<file path="src/rtl/fft_in_pair_buffer.sv">
// -----------------------------------------------------------------------------
// fft_in_pair_buffer
//
// Input pairing stage in front of the first radix-2 butterfly of the FFT.
// A frame is 2*HALF vectors, and each vector carries DEPTH complex lanes.
// The first half of a frame (indices 0..HALF-1) is stored in a flop buffer.
// Each vector of the second half (index HALF+k) is then emitted together with
// its stored partner k, one clock after it is accepted.
//
// Ports
//   clk         rising-edge clock
//   rstn        synchronous, active-low reset
//   din_valid   input vector present this cycle
//   din_sync    qualified by din_valid; forces this vector to frame index 0
//   din_R/Q     DEPTH signed lanes of WIDTH bits (lane i at [i*WIDTH +: WIDTH])
//   dout_valid  registered pair strobe; drives the butterfly enable
//   dout_last   high together with the final pair of a frame
//   dout_R_1/Q_1  stored first-half vector k
//   dout_R_2/Q_2  second-half vector k+HALF
//   sync_err    one-cycle pulse when din_sync arrived at a nonzero frame index
// -----------------------------------------------------------------------------
module fft_in_pair_buffer #(
   parameter int WIDTH = 15,
   parameter int DEPTH = 8,
   parameter int HALF  = 4
) (
   input  logic                   clk,
   input  logic                   rstn,
   input  logic                   din_valid,
   input  logic                   din_sync,
   input  logic [WIDTH*DEPTH-1:0] din_R,
   input  logic [WIDTH*DEPTH-1:0] din_Q,
   output logic                   dout_valid,
   output logic                   dout_last,
   output logic [WIDTH*DEPTH-1:0] dout_R_1,
   output logic [WIDTH*DEPTH-1:0] dout_Q_1,
   output logic [WIDTH*DEPTH-1:0] dout_R_2,
   output logic [WIDTH*DEPTH-1:0] dout_Q_2,
   output logic                   sync_err
);

   localparam int VW    = WIDTH * DEPTH;
   localparam int FRAME = 2 * HALF;
   localparam int CW    = $clog2(FRAME);
   localparam int IW    = (HALF > 1) ? $clog2(HALF) : 1;

   localparam logic [CW-1:0] CNT_HALF = CW'(HALF);
   localparam logic [CW-1:0] CNT_LAST = CW'(FRAME - 1);
   localparam logic [CW-1:0] CNT_ONE  = CW'(1);

   // FILL stores the first half of a frame, PAIR emits the pairs.
   // The phase is decoded from the frame counter, not held in its own register.
   typedef enum logic {FILL, PAIR} phase_e;

   // Frame-half buffer, one word per stored vector
   logic [VW-1:0] mem_r_q [HALF];
   logic [VW-1:0] mem_q_q [HALF];
   logic          mem_we;
   logic [IW-1:0] mem_waddr;
   logic [IW-1:0] rd_idx;

   logic [CW-1:0] cnt_q,        cnt_d;
   logic          dout_valid_q, dout_valid_d;
   logic          dout_last_q,  dout_last_d;
   logic          sync_err_q,   sync_err_d;
   logic [VW-1:0] dout_r_1_q,   dout_r_1_d;
   logic [VW-1:0] dout_q_1_q,   dout_q_1_d;
   logic [VW-1:0] dout_r_2_q,   dout_r_2_d;
   logic [VW-1:0] dout_q_2_q,   dout_q_2_d;

   phase_e phase;

   // -------------------------------------------------------------------------
   // Phase decode and partner read index
   // -------------------------------------------------------------------------
   always_comb begin
      phase  = (cnt_q >= CNT_HALF) ? PAIR : FILL;
      // Vector HALF+k reads its partner from slot k
      rd_idx = IW'(cnt_q - CNT_HALF);
   end

   // -------------------------------------------------------------------------
   // Next-state logic
   // -------------------------------------------------------------------------
   always_comb begin
      // NOTE: every signal gets a default first, so no path through this block
      // leaves a value unassigned and no latch is inferred.
      cnt_d        = cnt_q;
      dout_valid_d = 1'b0;
      dout_last_d  = 1'b0;
      sync_err_d   = 1'b0;
      dout_r_1_d   = dout_r_1_q;
      dout_q_1_d   = dout_q_1_q;
      dout_r_2_d   = dout_r_2_q;
      dout_q_2_d   = dout_q_2_q;
      mem_we       = 1'b0;
      mem_waddr    = '0;

      // A vector presented while reset is low is dropped, buffer included
      if (din_valid && rstn) begin
         if (din_sync) begin
            // Re-align: this vector becomes index 0, and any partial frame is
            // abandoned without emitting pairs
            mem_we     = 1'b1;
            mem_waddr  = '0;
            cnt_d      = CNT_ONE;
            sync_err_d = (cnt_q != '0);
         end else if (phase == FILL) begin
            mem_we    = 1'b1;
            mem_waddr = IW'(cnt_q);
            cnt_d     = cnt_q + CNT_ONE;
         end else begin
            dout_valid_d = 1'b1;
            dout_last_d  = (cnt_q == CNT_LAST);
            dout_r_1_d   = mem_r_q[rd_idx];
            dout_q_1_d   = mem_q_q[rd_idx];
            dout_r_2_d   = din_R;
            dout_q_2_d   = din_Q;
            cnt_d        = (cnt_q == CNT_LAST) ? '0 : cnt_q + CNT_ONE;
         end
      end
   end

   // -------------------------------------------------------------------------
   // Control and output registers
   // -------------------------------------------------------------------------
   always_ff @(posedge clk) begin
      // NOTE: sequential state uses non-blocking assignments only, so every
      // flop samples the values from before the edge and the result does not
      // depend on the order in which processes run.
      if (!rstn) begin
         cnt_q        <= '0;
         dout_valid_q <= 1'b0;
         dout_last_q  <= 1'b0;
         sync_err_q   <= 1'b0;
         dout_r_1_q   <= '0;
         dout_q_1_q   <= '0;
         dout_r_2_q   <= '0;
         dout_q_2_q   <= '0;
      end else begin
         cnt_q        <= cnt_d;
         dout_valid_q <= dout_valid_d;
         dout_last_q  <= dout_last_d;
         sync_err_q   <= sync_err_d;
         dout_r_1_q   <= dout_r_1_d;
         dout_q_1_q   <= dout_q_1_d;
         dout_r_2_q   <= dout_r_2_d;
         dout_q_2_q   <= dout_q_2_d;
      end
   end

   // -------------------------------------------------------------------------
   // Half-frame buffer
   // -------------------------------------------------------------------------
   // NOTE: the buffer has no reset. A slot is always written during FILL
   // before any PAIR cycle reads it, so a reset would only add clear logic.
   always_ff @(posedge clk) begin
      if (mem_we) begin
         mem_r_q[mem_waddr] <= din_R;
         mem_q_q[mem_waddr] <= din_Q;
      end
   end

   // -------------------------------------------------------------------------
   // Outputs come straight from registers
   // -------------------------------------------------------------------------
   always_comb begin
      dout_valid = dout_valid_q;
      dout_last  = dout_last_q;
      sync_err   = sync_err_q;
      dout_R_1   = dout_r_1_q;
      dout_Q_1   = dout_q_1_q;
      dout_R_2   = dout_r_2_q;
      dout_Q_2   = dout_q_2_q;
   end

endmodule

</file>
<file path="config.mk">
export PLATFORM = asap7
export DESIGN_NAME = fft_in_pair_buffer
export DESIGN_NICKNAME = d
export VERILOG_FILES = /design/src/rtl/fft_in_pair_buffer.sv
export SDC_FILE = /design/constraint.sdc
export NUM_CORES = 2
export LEC_CHECK = 0
export BUFFER_PORTS_ARGS = -buffer_cell BUFx4_ASAP7_75t_R
export CAP_MARGIN = 10
export CORE_UTILIZATION = 62
export CORNER = TC
export CTS_CLUSTER_SIZE = 24
export DETAILED_ROUTE_END_ITERATION = 10
export GPL_TIMING_DRIVEN = 0
export PLACE_DENSITY = 0.85
export REMOVE_ABC_BUFFERS = 1
export SLEW_MARGIN = 10
export SYNTH_ARGS = -nofsm -noshare
export SYNTH_HDL_FRONTEND = slang
export SYNTH_SLANG_ARGS = --single-unit
</file>
<file path="constraint.sdc">
# times in ps, capacitances in fF
create_clock -name clk -period 420 [get_ports clk]
set_input_delay 0 -clock clk [delete_from_list [all_inputs] [get_ports clk]]
set_output_delay 0 -clock clk [all_outputs]
set_load 5 [all_outputs]
</file>
==> impl_metrics.py <==
metrics = {
    "outcome": {
        "outcome": "finished with violations",
        "failed_checks": "setup timing",
    },
    "clocking": {
        "numCtsBuffers": 75,
        "clock_tree.root_cell": "BUFx8",
        "clock_latency_ps": 109,
        "cts-root-to-sink-buffers": 3,
        "depth_of_the_cts_h_tree": 3,
        "cts.sink_count": 1446,
        "tritoncts": "done",
        "clkSlewWorstSetupHoldPaths_ps": 19,
    },
    "setup_path": {
        "timing.critical_path.fanout_max": 70,
        "cp_data_required_time_ps": 512,
        "critPathTopFamily": "buffers and inverters",
        "worst-setup-path-type": "register to register",
        "timing.critical_path.from_type": "register",
        "worstPathCellList": "BUFx6f, BUFx24, BUFx24, BUFx16f, BUFx12f, NAND2x1, OA211x2, OR3x1, OA211x2",
        "worstSetupEndpointType": "register",
        "worst_path_max_delay_cell": "DFFHQNx3",
        "cp_slowest_stage_delay_ps": 72,
        "timing.critical_path.arrival_ps": 525,
        "critPathBufInv": 5,
    },
    "place": {
        "globalplace.congestion": 0.559,
        "detailedPlacementHpwl_um": 12700,
        "place_ws_ps": -228,
        "placed_cells_incl_taps": 7532,
        "placement.io_buffers": 726,
    },
    "power_and_ir_drop": {
        "ir_worst_vdd_uv": 7030,
        "p_per_area_mw_per_mm2": 8810,
        "leakage_nw": 1240,
        "report.power.total_mw": 9.84,
    },
    "sta": {
        "achievable-frequency_mhz": 2310,
        "final-max-slew-violation-count": 0,
        "fin_ws_ps": -12.6,
        "timing.final.crit_period_ps": 433,
        "max-slew-margin-rel_pct": 22.9,
        "finalHoldViolCount": 0,
        "period_share_pct": 103,
        "finClkSkew_ps": 11.7,
        "measured_slew_at_the_worst_slew_check_pin_ps": 247,
        "setup-tns-final_ps": -74.6,
        "setup_viol_count_final": 19,
    },
    "detailed_routing": {
        "drt-total-wl_um": 24600,
        "first_pass_iters": 5,
        "vias": 71500,
        "detail_route.iter0.violations": 1923,
        "detail-route-antenna-nets": 0,
        "route.detailed.drc": 0,
        "vias_per_cell": 7.80,
        "routed_wire_length_per_instance_um": 2.68,
    },
    "synth": {
        "synth.largest_area_cell": "DFFHQNx1",
        "adder_and_majority_cell_fraction_of_the_synthesized_area_pct": 0,
        "yosys.area.top_type_share_pct": 47.9,
        "synth_warnings": 1,
        "dominant_combinational_cell_family_by_area_after_synthesis": "compound AO/OA/AOI/OAI gates",
        "synthDistinctLibCells": 25,
        "postSynthCellCount": 6817,
        "synth_compound_gate_area_share_pct": 22.4,
        "synthesized_area_fraction_occupied_by_xor_and_xnor_cells_pct": 0,
        "synth_seq_cells": 1446,
        "cell_area_synth_um2": 881,
        "yosys.area_share.simple_pct": 19.3,
        "postSynth.asyncResetShare_pct": 0,
        "synth_top_cells_by_area": "DFFHQNx1, OA211x2, AO21x1",
        "postSynth.topFlopCell": "DFFHQNx1",
        "ys_seq_area_share_pct": 47.9,
        "post_synth.cell_area_avg_um2": 0.129,
    },
    "die": {
        "row_count": 139,
        "io_pins": 727,
        "fp.dieH_um": 39.7,
        "die_width_um": 39.7,
        "core_area_mm2": 0.00141,
        "die_area_mm2": 0.00158,
        "floorplan.initialDensity_pct": 62.3,
    },
    "finish": {
        "final_core_util_pct": 79.1,
        "layout-drive-gt1-share_pct": 48.2,
        "count_of_nets_after_finishing": 9007,
        "area_growth_pct": 26.9,
        "final_cell_count_no_fill": 9167,
        "fill_cells": 4578,
        "insertedDiodeCount": 0,
    },
    "grt": {
        "globalRouteOverflowTotal": 0,
        "first_global_vias": 66000,
        "grt_first_pass_wirelength_um": 36200,
        "grt_use_total_pct": 17.7,
        "maximum_number_of_pins_on_one_net_before_global_route_repair": 145,
    },
    "worst_hold_path": {
        "hp-class": "input port to register",
    },
    "flow_run": {
        "maxCapViolations": 0,
    },
}
==> worst reg2reg max path, stage by stage, from the launching register on <==
cell and delay [ps]:
DFFHQNx3 72, BUFx6f 24, BUFx24 28, BUFx24 65
BUFx16f 26, BUFx12f 107, NAND2x1 19, OA211x2 30
OR3x1 19, OA211x2 28
==> timing repair <==
| item | in CTS | in global routing |
|---|---|---|
| cloned | 29 | 28 |
| endpoints found under the setup margin | 1057 | 417 |
| hold buffers | 1367 | 0 |
| hold endpoints to repair | 1282 | 0 |
| pin swaps | 3 | 16 |
| setup buffers | 47 | 41 |
==> Yosys cell counts, types with 2 or more instances <==
| library cell | n |
|---|---|
| INVx1 | 969 |
| BUFx6f | 16 |
| OA211x2 | 962 |
| BUFx3 | 142 |
| BUFx2 | 296 |
| DFFHQNx1 | 1446 |
| AND2x2 | 478 |
| BUFx12f | 24 |
| OR3x1 | 242 |
| BUFx4f | 58 |
| OA21x2 | 11 |
| OR5x1 | 2 |
| AO21x1 | 955 |
| OR2x2 | 244 |
| NAND2x1 | 484 |
| NOR2x1 | 477 |
| AND5x2 | 3 |
==> final cells by class <==
| class | count | area [µm²] | area share, % |
|---|---|---|---|
| Timing Repair Buffer | 2403 | 242 | 21.7 |
| Clock inverter | 13 | 2.27 | 0.204 |
| Tap cell | 348 | 10.1 | 0.908 |
| Inverter | 970 | 43.0 | 3.85 |
| Clock buffer | 120 | 30.0 | 2.69 |
| Sequential cell | 1446 | 422 | 37.7 |
| Multi-Input combinational cell | 3866 | 368 | 32.9 |
| Timing Repair inverter | 1 | 0.117 | 0.0104 |
==> power by group <==
part | switching [mW] | internal [mW]
Sequential | 0.310 | 4.79
Combinational | 0.709 | 1.08
Clock | 1.45 | 1.50
==> metrics by stage <==
stage          hold slack, ps  cell area (µm²)
3_3_place_gp             35.9              916
5_1_grt                 0.180             1120
6_report                 7.38             1120
3_5_place_dp             36.1              964
4_1_cts               0.00848             1110
2_1_floorplan            3.09              831
==> routing by layer <==
metal  wire length [µm]  vias up  GRT usage (%)
M1                    -    26100              -
M2                 7150    37700           37.8
M3                12200     6894           37.3
M4                 4250      843           6.49
M5                 1060        6           4.84
M6                    0        2              0
M7                    7        -         0.0598
==> sequential cells by signal, indices dropped and copies added, names as in the netlist <==
register and flops:
mem_q_q 480, cnt_q 3, dout_valid 1, dout_last 1, mem_r_q 480, dout_Q_2 120, sync_err 1, dout_R_2 120
dout_R_1 120, dout_Q_1 120
==> final timing paths <==
check,from,endpoint,slack (ps),cells after the start
worst max-delay path,cnt_q[1],dout_R_1[102],-13,9
worst min-delay path,din_R[104],mem_r_q[1][104],7,7
worst max register to register,cnt_q[1],dout_R_1[102],-13,9
worst min register to register,mem_q_q[2][91],mem_q_q[2][91],65,2
==> logic make-up after synthesis <==
kind of cell	count (synthesis)
compound gates	1929
buf+inv	1506
flops	1446
simple gates	1936
==> cell usage in the layout (no fill, tap or decap), types with 3 or more instances in the layout <==
cell type / Yosys / routed
OR3x1: 242 / 241
INVx8: 0 / 3
BUFx16f: 0 / 170
NAND2x1: 484 / 484
AND5x2: 3 / 3
AND2x2: 478 / 477
BUFx12: 0 / 5
BUFx2: 296 / 1377
BUFx12f: 24 / 21
INVx3: 0 / 6
BUFx6f: 16 / 68
BUFx3: 142 / 62
BUFx24: 0 / 19
OA211x2: 962 / 962
NOR2x1: 477 / 472
DFFHQNx1: 1446 / 1443
BUFx8: 0 / 32
BUFx10: 0 / 28
OR2x2: 244 / 244
OA21x2: 11 / 11
BUFx4: 0 / 725
BUFx4f: 58 / 16
NOR2x2: 0 / 5
AO21x1: 955 / 955
INVx1: 969 / 967
Power figures use the tool's default switching activity.
